File: src/rtl/seg_pkg.sv
// seg_pkg: shared constants and types for the 7-segment scan controller
//   SEG_TABLE : BCD -> active-low segment pattern (bit0 = a .. bit6 = g)
//   SEG_OFF   : all segments dark
//   AN_OFF    : all anodes disabled
//   state_t   : scan FSM states
package seg_pkg;

    localparam logic [6:0] SEG_OFF = 7'h7F;
    localparam logic [3:0] AN_OFF  = 4'hF;

    // Codes A-F are not valid BCD and render dark.
    localparam logic [6:0] SEG_TABLE [0:15] = '{
        7'h40, 7'h79, 7'h24, 7'h30, 7'h19, 7'h12, 7'h02, 7'h78,
        7'h00, 7'h10, SEG_OFF, SEG_OFF, SEG_OFF, SEG_OFF, SEG_OFF, SEG_OFF
    };

    typedef enum logic {BLANK, ACTIVE} state_t;

endpackage

File: src/rtl/bcd_to_seg.sv
// bcd_to_seg: combinational BCD to active-low 7-segment decoder
//   bcd_i [3:0] : BCD digit
//   seg_o [6:0] : active-low segments, seg_o[0] = a .. seg_o[6] = g
module bcd_to_seg
    import seg_pkg::*;
(
    input  logic [3:0] bcd_i,
    output logic [6:0] seg_o
);

    assign seg_o = SEG_TABLE[bcd_i];

endmodule

File: src/rtl/seg_scan_ctrl.sv
// seg_scan_ctrl: time-multiplexed 4-digit common-anode 7-segment driver
//   clk, rst_n          : clock, asynchronous active-low reset
//   digits [15:0]       : BCD digits, digit i = digits[4i+3:4i]
//   dp_in/blank_in/blink_in [3:0] : per-digit decimal point, blank, blink
//   an [3:0]            : active-low anode enables
//   seg [6:0], dp       : active-low segments and decimal point
//   digit_idx [1:0]     : digit currently scanned
//   frame_tick          : one-cycle pulse on digit_idx 3->0
module seg_scan_ctrl
    import seg_pkg::*;
#(
    parameter int unsigned PRESCALE  = 50000,
    parameter int unsigned DEAD      = 500,
    parameter int unsigned BLINK_DIV = 128
) (
    input  logic        clk,
    input  logic        rst_n,
    input  logic [15:0] digits,
    input  logic [3:0]  dp_in,
    input  logic [3:0]  blank_in,
    input  logic [3:0]  blink_in,
    output logic [3:0]  an,
    output logic [6:0]  seg,
    output logic        dp,
    output logic [1:0]  digit_idx,
    output logic        frame_tick
);

    localparam int SW = $clog2(PRESCALE);
    localparam int FW = BLINK_DIV > 1 ? $clog2(BLINK_DIV) : 1;
    localparam logic [SW-1:0] PS_LAST   = SW'(PRESCALE - 1);
    localparam logic [SW-1:0] DEAD_LAST = SW'(DEAD - 1);
    localparam logic [FW-1:0] BD_LAST   = FW'(BLINK_DIV - 1);

    state_t        state_q, state_d;
    logic [SW-1:0] slot_q, slot_d;
    logic [FW-1:0] frame_q, frame_d;
    logic          phase_q, phase_d;
    logic [1:0]    idx_q, idx_d;
    logic [3:0]    an_q, an_d;
    logic [6:0]    seg_q, seg_d;
    logic          dp_q, dp_d;
    logic          tick_q, tick_d;
    logic [6:0]    pattern;
    logic          visible;

    bcd_to_seg u_dec (
        .bcd_i(digits[{idx_q, 2'b00} +: 4]),
        .seg_o(pattern)
    );

    // The output registers act as the per-slot latch: they are loaded once
    // on entry to ACTIVE and held until the slot ends, so mid-slot input
    // changes are invisible. They go dark before digit_idx advances, so two
    // anodes can never be low at once.
    always_comb begin
        state_d = state_q;
        slot_d  = (slot_q == PS_LAST) ? '0 : slot_q + SW'(1);
        frame_d = frame_q;
        phase_d = phase_q;
        idx_d   = idx_q;
        an_d    = an_q;
        seg_d   = seg_q;
        dp_d    = dp_q;
        tick_d  = 1'b0;
        visible = !blank_in[idx_q] && !(blink_in[idx_q] && phase_q);
        if (state_q == BLANK && slot_q == DEAD_LAST) begin
            state_d = ACTIVE;
            an_d    = visible ? ~(4'b0001 << idx_q) : AN_OFF;
            seg_d   = visible ? pattern : SEG_OFF;
            dp_d    = visible ? ~dp_in[idx_q] : 1'b1;
        end else if (state_q == ACTIVE && slot_q == PS_LAST) begin
            state_d = BLANK;
            an_d    = AN_OFF;
            seg_d   = SEG_OFF;
            dp_d    = 1'b1;
            idx_d   = idx_q + 2'd1;
            if (idx_q == 2'd3) begin
                tick_d  = 1'b1;
                frame_d = (frame_q == BD_LAST) ? '0 : frame_q + FW'(1);
                phase_d = phase_q ^ (frame_q == BD_LAST);
            end
        end
    end

    always_ff @(posedge clk or negedge rst_n) begin
        if (!rst_n) begin
            state_q <= BLANK;
            slot_q  <= '0;
            frame_q <= '0;
            phase_q <= 1'b0;
            idx_q   <= 2'd0;
            an_q    <= AN_OFF;
            seg_q   <= SEG_OFF;
            dp_q    <= 1'b1;
            tick_q  <= 1'b0;
        end else begin
            state_q <= state_d;
            slot_q  <= slot_d;
            frame_q <= frame_d;
            phase_q <= phase_d;
            idx_q   <= idx_d;
            an_q    <= an_d;
            seg_q   <= seg_d;
            dp_q    <= dp_d;
            tick_q  <= tick_d;
        end
    end

    assign an         = an_q;
    assign seg        = seg_q;
    assign dp         = dp_q;
    assign digit_idx  = idx_q;
    assign frame_tick = tick_q;

endmodule
File: config.mk
export PLATFORM = asap7
export DESIGN_NAME = seg_scan_ctrl
export DESIGN_NICKNAME = d
export VERILOG_FILES = /design/src/rtl/seg_pkg.sv /design/src/rtl/bcd_to_seg.sv /design/src/rtl/seg_scan_ctrl.sv
export SDC_FILE = /design/constraint.sdc
export NUM_CORES = 1
export LEC_CHECK = 0
export ABC_AREA = 1
export BUFFER_PORTS_ARGS = -buffer_cell BUFx2_ASAP7_75t_R
export CAP_MARGIN = 10
export CELL_PAD_IN_SITES_DETAIL_PLACEMENT = 0
export CELL_PAD_IN_SITES_GLOBAL_PLACEMENT = 2
export CORE_MARGIN = 2
export CORE_UTILIZATION = 42
export CORNER = BC
export DETAILED_ROUTE_END_ITERATION = 6
export GPL_ROUTABILITY_DRIVEN = 0
export GPL_TIMING_DRIVEN = 0
export HOLD_SLACK_MARGIN = 5.0
export PLACE_DENSITY = 0.95
export SLEW_MARGIN = 10
export SYNTH_ARGS = -nofsm -noshare
export SYNTH_HDL_FRONTEND = slang
export SYNTH_HIERARCHICAL = 1
export SYNTH_MINIMUM_KEEP_SIZE = 0
export SYNTH_SLANG_ARGS = --single-unit
File: constraint.sdc
# times in ps, capacitances in fF
create_clock -name clk -period 380 [get_ports clk]
set_input_delay 38 -clock clk [delete_from_list [all_inputs] [get_ports clk]]
set_output_delay 38 -clock clk [all_outputs]
set_load 5 [all_outputs]
==> results.md, run 1 <==
* Final Total Pwr at ~250 uW
* Hold Path Class: in2async
* Max capacitance violation total at 0
* Result of the run: completed
* X dimension of the die at approximately 14 um
* Master cell of the clock root buffer: BUFx2_ASAP7_75t_R
* Register bit total from synthesis at 40
* Clock-pin slew on the worst setup and hold paths at roughly 27 ps
* Count of final setup violators at 0
* Num ports at 45
* Bufs on Longest Clock Path at 2
* Number of setup buffers added after CTS at 0
* Routed wire length per instance at between 1.5 and 2 um
* Final wirelength at roughly 680 um
* H-tree depth at 2
* Gate count of the mapped netlist at around 280
* Final max-slew violation count at 0
* Slew margin rel. at between 50% and 60%
* Number of global-route vias before repair at around 2400
* Remaining global-route overflow at 0
* Hold WS at approximately 21 ps
* Number of nets in the finished design at 396
* Sink count of the clock tree at 40
* Commonest cells after routing, fill and taps aside: 50 x BUFx2_ASAP7_75t_R, 48 x NOR2x1_ASAP7_75t_R, 40 x DFFASRHQNx1_ASAP7_75t_R, 40 x TIEHIx1_ASAP7_75t_R, 39 x INVx1_ASAP7_75t_R
* Maximum vdd ir drop at approximately 2100 uV
* Standard cell core area at about 90 um2
* HPWL after detailed placement at between 500 and 600 um
* Port Buffer Count at between 40 and 50
* Vias after detailed routing at 2508
* Number of warnings printed during yosys synthesis at 33
* Crit start category: flop
* Drt initial violations at 34
* Fraction of final layout cells with drive strength greater than 1 at a little under 30%
* Number of remaining DRC errors at 0
* Mean Syn Cell Area at between 0.1 and 0.15 um2
* Global-route wire length before repair at around 1200 um
* Initial core utilization at 43.4%
* Remaining antenna violation count after routing at 0
* Critical Setup Path Class: reg2reg
* Source-to-sink clock delay at the later pin of the worst-skew pair at just over 40 ps
* Via density at 5.74
* Final critical path time including I/O delays and setup at 238 ps
* Count of final hold-check violations at 0
* Placed Instances at ~430
* RSZ-0062 raised after global routing: false
* Period Utilization, post-route at 62.6%
* Count of hold-fix buffers inserted at cts at 0
* Count of instances resized after the clock tree is built at 0
* Die height at around 14 um
* CTS tree: built
* Required @ worst endpoint at 406 ps
* Die ar. at 187 um2
* Synth-to-layout area growth at 20.2%
* Final std cells w/o fill at about 440
* Worst Skew at 4.38 ps
* Post-synthesis sequential area ratio at between 30 and 40%
* Leak Pwr at around 25 nW
* Netlist area before placement at slightly below 40 um2
* Cell area power density at around 5200 nW/um2
* Maximum frequency from static timing analysis at around 4200 MHz
* Number of placement rows at 35
* Largest fanout on the critical path at 7
* Worst Tran Pin Value at approximately 150 ps
* Maximum number of pins on one net before global-route repair at between 40 and 50
* Crit. End Element: flop
* Setup TNS after final layout at 0 ps
* Most common cell after layout, fill and taps aside: BUFx2_ASAP7_75t_R
* Yosys cell types at 34
* Total CTS buffers at 5
* Number of antenna diodes at 0
* Detailed-routing iteration count for the pre-antenna-repair pass at 4
* Worst endpoint data arrival time at roughly 260 ps
* Global routing usage summed across all routing layers at under 10%
==> metal layers <==
layer / part of all wire, % / track usage, % / wire length, um
M7: 0 / 0 / 0
M6: 0 / 0 / 0
M5: 5.9 / 1.85 / 40
M4: 6.7 / 1.54 / 46
M3: 48 / 8.80 / 325
M2: 40 / 10.3 / 270
==> worst max-delay path, stage by stage (launching register included) <==
cell                     delay (ps)
DFFASRHQNx1_ASAP7_75t_R          46
BUFx6f_ASAP7_75t_R               19
INVx4_ASAP7_75t_R                 8
NOR2x1_ASAP7_75t_R               19
AO22x1_ASAP7_75t_R               26
AO221x1_ASAP7_75t_R              22
BUFx3_ASAP7_75t_R                18
XNOR2x2_ASAP7_75t_R              24
NAND2x1_ASAP7_75t_R               7
NAND2x1_ASAP7_75t_R              12
NOR3x1_ASAP7_75t_R               12
NOR2x1_ASAP7_75t_R                8
==> final cells by class <==
type / instances / area, um2
Fill cell: 500 / 43.4
Tap cell: 70 / 2.04
Buffer: 10 / 1.18
Tie cell: 40 / 1.75
Multi-Input combinational cell: 181 / 21.0
Clock buffer: 8 / 1.01
Timing Repair Buffer: 44 / 3.21
Inverter: 44 / 2.06
Sequential cell: 40 / 15.2
==> metrics by stage <==
step | setup slack, ps | instance area, um2 | utilization, %
after global placement | 149 | 46.4 | 51.1
after global routing | 133 | 47.4 | 52.2
after floorplan | 155 | 41.1 | -
final | 142 | 47.4 | 52.2
after CTS | 143 | 47.4 | 52.2
after detailed placement | 148 | 46.4 | 51.1
==> state kept, by name, summed over array words and instances (netlist names) <==
register	count
dp	1
state_q	1
phase_q	1
slot_q	16
an	4
digit_idx	2
seg	7
frame_q	7
frame_tick	1
==> final timing paths <==
| path | startpoint | end | slack (ps) | cells past startpoint |
|---|---|---|---|---|
| worst max-delay path | digit_idx[0] | seg[3] | 142 | 11 |
| worst min-delay path | rst_n | digit_idx[1] | 21 | 1 |
| worst max register to register | digit_idx[0] | seg[3] | 142 | 11 |
| worst min register to register | slot_q[0] | slot_q[0] | 36 | 0 |
| max in group asynchronous | rst_n | seg[1] | 300 | 1 |
| min in group clk | blink_in[2] | seg[0] | 31 | 5 |
==> Yosys cell counts, drive strengths merged <==
cell       instances  area share [%]
NOR2              52              12
XOR2              13             5.3
TIEHI              1            0.11
XNOR2              3             1.2
OAI21             22             6.5
OA21               6             1.6
INV               44             5.2
AND2               9             2.1
AOI22              2            0.74
NAND3              7             3.2
OR4                2            0.52
OR2                1            0.22
BUF               10             3.0
AO21               5             1.1
OAI22              1            0.37
AO221              4             1.5
NOR3              14             6.0
NAND2             23             5.7
AO22               6             2.0
OR3                1            0.22
AOI211             1            0.44
DFFASRHQN         40              38
AOI21              5             1.5
AND3               4            0.89
==> power by group <==
group          switching (mW)  internal [mW]
Sequential                  0          0.104
Clock                  0.0529         0.0652
Combinational          0.0164         0.0102
==> cell families after synthesis <==
kind of cell              after synthesis  share of synthesized area, %
other                                   1                         0.111
and+or+nand+nor                       113                          31.0
buffers and inverters                  54                          8.21
DFF                                    40                          38.5
AOI/OAI and AO/OA                      52                          15.7
xor gates and xnor gates               16                          6.51
No activity file was read; power rests on OpenSTA's default activity.
==> run 2, diff against run 1 <==
Settings changed: CORE_UTILIZATION 42 to 35, PLACE_DENSITY 0.95 to 0.88.
Clock period 380 ps to 190 ps, I/O delays scaled along.
==> results.md, run 2 (synthesis gave the netlist of run 1 again) <==
* Power share of the clock group at roughly 41%
* Remaining global-route overflow at 0
* Leak Pwr at between 30 and 40 nW
* Most common cell after layout, fill and taps aside: BUFx2_ASAP7_75t_R
* Routed wire length per instance at 1.59 um
* List of cells traversed by the critical path: BUFx6f, AND2x4, AO22x1, AO221x1, BUFx6f, XNOR2x2, NAND2x1, NAND2x1, NOR3x1, NOR2x1
* CP max-delay cell: DFFASRHQNx1_ASAP7_75t_R
* Crit. End Element: flop
* Cell area power density at just under 9000 nW/um2
* Final critical path time including I/O delays and setup at about 220 ps
* Global routing usage summed across all routing layers at roughly 4.5%
* Slew margin rel. at a little over half
* Number of placement rows at 38
* Die height at about 15 um
* CP max stage delay at 46 ps
* Clock-pin slew on the worst setup and hold paths at around 29 ps
* Power spent charging and discharging nets at 144 uW
* Standard cell core area at between 100 and 150 um2
* Number of antenna diodes at 0
* Largest Register: slot_q
* Sink count of the clock tree at 40
* Largest register FFs at 16
* Final Total Pwr at 458 uW
* Die ar. at between 200 and 250 um2
* Worst path buffer plus inverter count at 2
* Worst Skew at 4.06 ps
* Critical Setup Path Class: reg2reg
* Final max-slew violation count at 0
* Required @ worst endpoint at about 220 ps
* Largest fanout on the critical path at 6
* Result of the run: complete, but fails checks
* Sum of M3 wire segment lengths after detailed routing at between 300 and 400 um
* Initial core utilization at between 30 and 40%
* Synth-to-layout area growth at 32.7%
* Comb pwr share at 13.4%
* Violated checks: setup timing
* Fraction of power consumed by sequential logic at between 40 and 50%
* H-tree depth at 2
* Total CTS buffers at 5
* Pint at approximately 310 uW
* Source-to-sink clock delay at the later pin of the worst-skew pair at 41 ps
* Detailed-routing iteration count for the pre-antenna-repair pass at 2
* Switching fraction of total power at 31.4%
* Setup slack on the worst flop-to-flop path at -31 ps
* Number of remaining DRC errors at 0
* Final wirelength at between 700 and 800 um
* Period Utilization, post-route at 116%
* Max capacitance violation total at 0
* Crit start category: flop
* Commonest cells after routing, fill and taps aside: 52 x BUFx2_ASAP7_75t_R, 41 x NOR2x1_ASAP7_75t_R, 40 x DFFASRHQNx1_ASAP7_75t_R, 40 x TIEHIx1_ASAP7_75t_R, 36 x INVx1_ASAP7_75t_R
* Hold WS at between 10 and 15 ps
* Maximum frequency from static timing analysis at approximately 4500 MHz
* Num ports at 45
* Final cell utilization of the core at 48.4%
* Count of final hold-check violations at 0
* HPWL after detailed placement at ~570 um
* Routed wl M4 at between 40 and 50 um
* Vias after detailed routing at around 2700
* Fraction of final layout cells with drive strength greater than 1 at 40.8%
* Setup TNS after final layout at -194 ps
* Maximum number of pins on one net before global-route repair at 41
* Drt initial violations at 22
* Via density at around 5.6
* Final worst-path setup slack at -31.3 ps
* DR top layer: M5
* Worst Tran Pin Value at about 150 ps
* X dimension of the die at 14.6 um
* Remaining antenna violation count after routing at 0
* Number of nets in the finished design at 433
* Master cell of the clock root buffer: BUFx2_ASAP7_75t_R
* Cell class contributing the biggest share of worst-path delay: simple AND/OR/NAND/NOR gates
* Bufs on Longest Clock Path at 2
* Count of final setup violators at 12
* CTS tree: built
* RSZ-0062 raised after global routing: true
* Global-route wire length before repair at approximately 1300 um
* Port Buffer Count at 44
* Maximum vdd ir drop at 2730 uV
* Number of global-route vias before repair at 2666
* Hold Path Class: in2async
* Worst endpoint data arrival time at between 200 and 250 ps
* Routed length on M2 at between 300 and 400 um
-- run 2: cell types whose count changed in the layout (fill, tap and decap cells not counted), sizes merged --
cell and change:
BUF +36, INV +1
-- run 2: final cells by class --
type                       count  area, um2
sequential                    40       15.2
multi-input combinational    181       22.2
timing repair buffer          82       6.84
tap                           76       2.22
fill                         606       55.7
clock inverter                 1     0.0729
buffer                         9       1.24
tie                           40       1.75
inverter                      44       2.17
clock buffer                   7      0.671
-- run 2: worst paths after layout --
| check | cells after the start | to | start |
|---|---|---|---|
| hold / removal | 2 | slot_q[12] | rst_n |
| max in group asynchronous | 2 | seg[2] | rst_n |
| setup reg to reg | 10 | seg[3] | digit_idx[1] |
| hold reg to reg | 1 | state_q | state_q |
| min in group clk | 5 | dp | dp_in[1] |
| setup / recovery | 10 | seg[3] | digit_idx[1] |
-- run 2: repair_timing --
| item | 4_1_cts | 5_1_grt |
|---|---|---|
| endpoints found under the setup margin | 23 | 18 |
| endpoints found under the hold margin | 2 | 0 |
| cloned | 2 | 0 |
| gates resized for setup | 16 | 13 |
| hold buffers | 1 | 0 |
| setup buffers | 26 | 10 |
| pin swaps | 20 | 17 |
-- run 2: per-stage QoR --
step           cells  area (um2)  worst slack [ps]
2_1_floorplan    315        41.4             -24.6
3_3_place_gp     435        46.8             -33.4
3_5_place_dp     435        46.8             -33.4
4_1_cts          472        50.7             -30.1
5_1_grt          480        52.3             -39.3
6_report         480        52.3             -31.3
-- run 2: power groups by stage --
stage | clock (mW) | combinational (mW) | sequential (mW)
final | 0.189 | 0.0614 | 0.208
after global routing | 0.206 | 0.0650 | 0.208
after CTS | 0.195 | 0.0592 | 0.208
after detailed placement | 0 | 0.0537 | 0.215
after global placement | 0 | 0.0533 | 0.215
after floorplan | 0 | 0.0315 | 0.215
-- run 2: routing by layer --
| layer | vias up | GRT usage (%) |
|---|---|---|
| M1 | 1079 | - |
| M2 | 1472 | 9.66 |
| M3 | 95 | 8.81 |
| M4 | 37 | 1.68 |
| M5 | 0 | 1.76 |
| M6 | 0 | 0 |
| M7 | - | 0 |
==> run 3, diff against run 2 <==
Settings changed: CORE_MARGIN 2 to unset.
==> results.md, run 3 (synthesis gave the netlist of run 1 again) <==
* Final Total Pwr at between 400 and 500 uW
* Filler Cell Count at ~630
* Count of final hold-check violations at 0
* List of cells traversed by the critical path: BUFx6f, AND2x4, AO22x1, AO221x1, INVx2, BUFx6f, NOR2x2, OAI22x1, NOR3x1, NOR2x1
* Number of global-route vias before repair at between 2000 and 3000
* Period Utilization, post-route at 114%
* CTS tree: built
* Routed length on M2 at roughly 270 um
* Max capacitance violation total at 0
* Placed Instances at around 440
* Hold Path Class: in2async
* Clock-pin slew on the worst setup and hold paths at about 27 ps
* Largest Register: slot_q
* Required @ worst endpoint at between 200 and 250 ps
* Pint at between 300 and 400 uW
* RSZ-0062 raised after global routing: true
* Number of remaining DRC errors at 0
* Switching fraction of total power at a little under a third
* Worst slack at placement at -34.4 ps
* Maximum vdd ir drop at 3850 uV
* Largest fanout on the critical path at 5
* Setup slack on the worst flop-to-flop path at -27 ps
* Crit Reg-Reg Endpoint: seg[5]
* Worst Skew at 3.95 ps
* Cell class contributing the biggest share of worst-path delay: compound AO/OA/AOI/OAI gates
* Global routing usage summed across all routing layers at 5.45%
* Result of the run: complete, but fails checks
* Largest register FFs at 16
* Final std cells w/o fill at ~480
* Detailed-routing iteration count for the pre-antenna-repair pass at 4
* Number of placement rows at 39
* Worst path buffer plus inverter count at 3
* Hold WS at between 7 and 8 ps
* Crit. End Element: flop
* Finished Cell Area at between 50 and 60 um2
* Synth-to-layout area growth at 31.4%
* Sink count of the clock tree at 40
* Master cell of the clock root buffer: BUFx2_ASAP7_75t_R
* Most common cell after layout, fill and taps aside: BUFx2_ASAP7_75t_R
* Drt initial violations at 55
* Setup TNS after final layout at -199 ps
* Worst endpoint data arrival time at approximately 240 ps
* Standard cell core area at between 100 and 150 um2
* Slew margin rel. at a little over half
* Num ports at 45
* Maximum frequency from static timing analysis at about 4600 MHz
* Via density at about 5.5
* Number of antenna diodes at 0
* Total CTS buffers at 5
* Comb pwr share at 14.3%
* Die height at between 10 and 15 um
* H-tree depth at 2
* Global-route wire length before repair at approximately 1200 um
* X dimension of the die at ~13 um
* Leak Pwr at about 31 nW
* Cell area reported after detailed placement at roughly 47 um2
* CP dominant cell by count: BUFx6f_ASAP7_75t_R
* Violated checks: setup timing
* Source-to-sink clock delay at the later pin of the worst-skew pair at about 39 ps
* Power share of the clock group at approximately 40%
* Number of nets in the finished design at approximately 430
* HPWL after detailed placement at ~500 um
* Final critical path time including I/O delays and setup at 217 ps
* Remaining antenna violation count after routing at 0
* Bufs on Longest Clock Path at 2
* FF-to-FF Start: digit_idx[1]
* CP max stage delay at 45 ps
* Sum of M3 wire segment lengths after detailed routing at 335 um
* Port Buffer Count at 44
* Initial core utilization at between 30% and 40%
* Fraction of power consumed by sequential logic at a little under half
* Count of hold-fix buffers inserted at cts at 0
* Crit start category: flop
* Routed wl M4 at roughly 38 um
* Die ar. at between 150 and 200 um2
* Cell area power density at 8790 nW/um2
* Vias after detailed routing at roughly 2600
* Worst Tran Pin Value at 152 ps
* CP max-delay cell: DFFASRHQNx1_ASAP7_75t_R
* Remaining global-route overflow at 0
* Critical Setup Path Class: reg2reg
* Final wirelength at approximately 680 um
* Final max-slew violation count at 0
* Reg2Reg Depth at 10
* Commonest cells after routing, fill and taps aside: 49 x BUFx2_ASAP7_75t_R, 41 x NOR2x1_ASAP7_75t_R, 40 x DFFASRHQNx1_ASAP7_75t_R, 40 x TIEHIx1_ASAP7_75t_R, 36 x INVx1_ASAP7_75t_R
* Fraction of final layout cells with drive strength greater than 1 at between 40% and 50%
* Final worst-path setup slack at -27.3 ps
* Routed wire length per instance at approximately 1.4 um
* Maximum number of pins on one net before global-route repair at 41
* Count of final setup violators at 12
* Final cell utilization of the core at between 40% and 50%
* Power spent charging and discharging nets at about 140 uW
==> run 3: cell count changes in the layout (fill, tap and decap cells not counted), moves of 2 or more <==
cell                 change
BUFx8_ASAP7_75t_R        +2
BUFx2_ASAP7_75t_R        -3
NOR3x2_ASAP7_75t_R       -5
NAND2x1_ASAP7_75t_R      -3
NAND2x2_ASAP7_75t_R      +3
NOR3x1_ASAP7_75t_R       +5
==> run 3: what timing repair did <==
action | in CTS | in global routing
setup buffers | 29 | 5
resized for setup | 19 | 9
endpoints found under the setup margin | 27 | 22
pin swaps | 16 | 11
gates cloned | 1 | 1
==> run 3: routing by layer <==
| layer | vias up | share of wire [%] | global-route usage, % |
|---|---|---|---|
| M1 | 1079 | - | - |
| M2 | 1409 | 40 | 12.5 |
| M7 | - | 0 | 0 |
| M3 | 116 | 49 | 10.8 |
| M4 | 39 | 5.6 | 1.28 |
| M6 | 0 | 0 | 0 |
| M5 | 0 | 5.0 | 2.19 |
==> run 3: cell type report <==
class / instances / area, um2 / area share (%)
flip-flops and latches: 40 / 15.2 / 29.3
tie cells: 40 / 1.75 / 3.38
multi-input cells: 181 / 21.8 / 42.2
well taps: 78 / 2.27 / 4.39
repair buffers: 80 / 6.65 / 12.8
clock buffers: 7 / 0.714 / 1.38
plain buffers: 9 / 1.25 / 2.42
inverters: 44 / 2.16 / 4.17
==> run 3: worst max path at each step <==
| stage | start | endpoint | cells after the start | slack, ps |
|---|---|---|---|---|
| 2_1_floorplan | digit_idx[0] | seg[3] | 11 | -25 |
| 3_3_place_gp | digit_idx[0] | seg[0] | 11 | -34 |
| 3_5_place_dp | digit_idx[0] | seg[0] | 11 | -34 |
| 4_1_cts | digit_idx[1] | seg[2] | 9 | -27 |
| 5_1_grt | digit_idx[0] | seg[2] | 9 | -35 |
| 6_report | digit_idx[1] | seg[5] | 10 | -27 |
==> run 3: power by group through the flow <==
stage	clock (mW)	sequential [mW]	combinational (mW)
floorplan	0	0.215	0.0315
global placement	0	0.215	0.0533
detailed placement	0	0.215	0.0536
CTS	0.188	0.208	0.0623
global route	0.195	0.208	0.0688
finish	0.183	0.208	0.0649
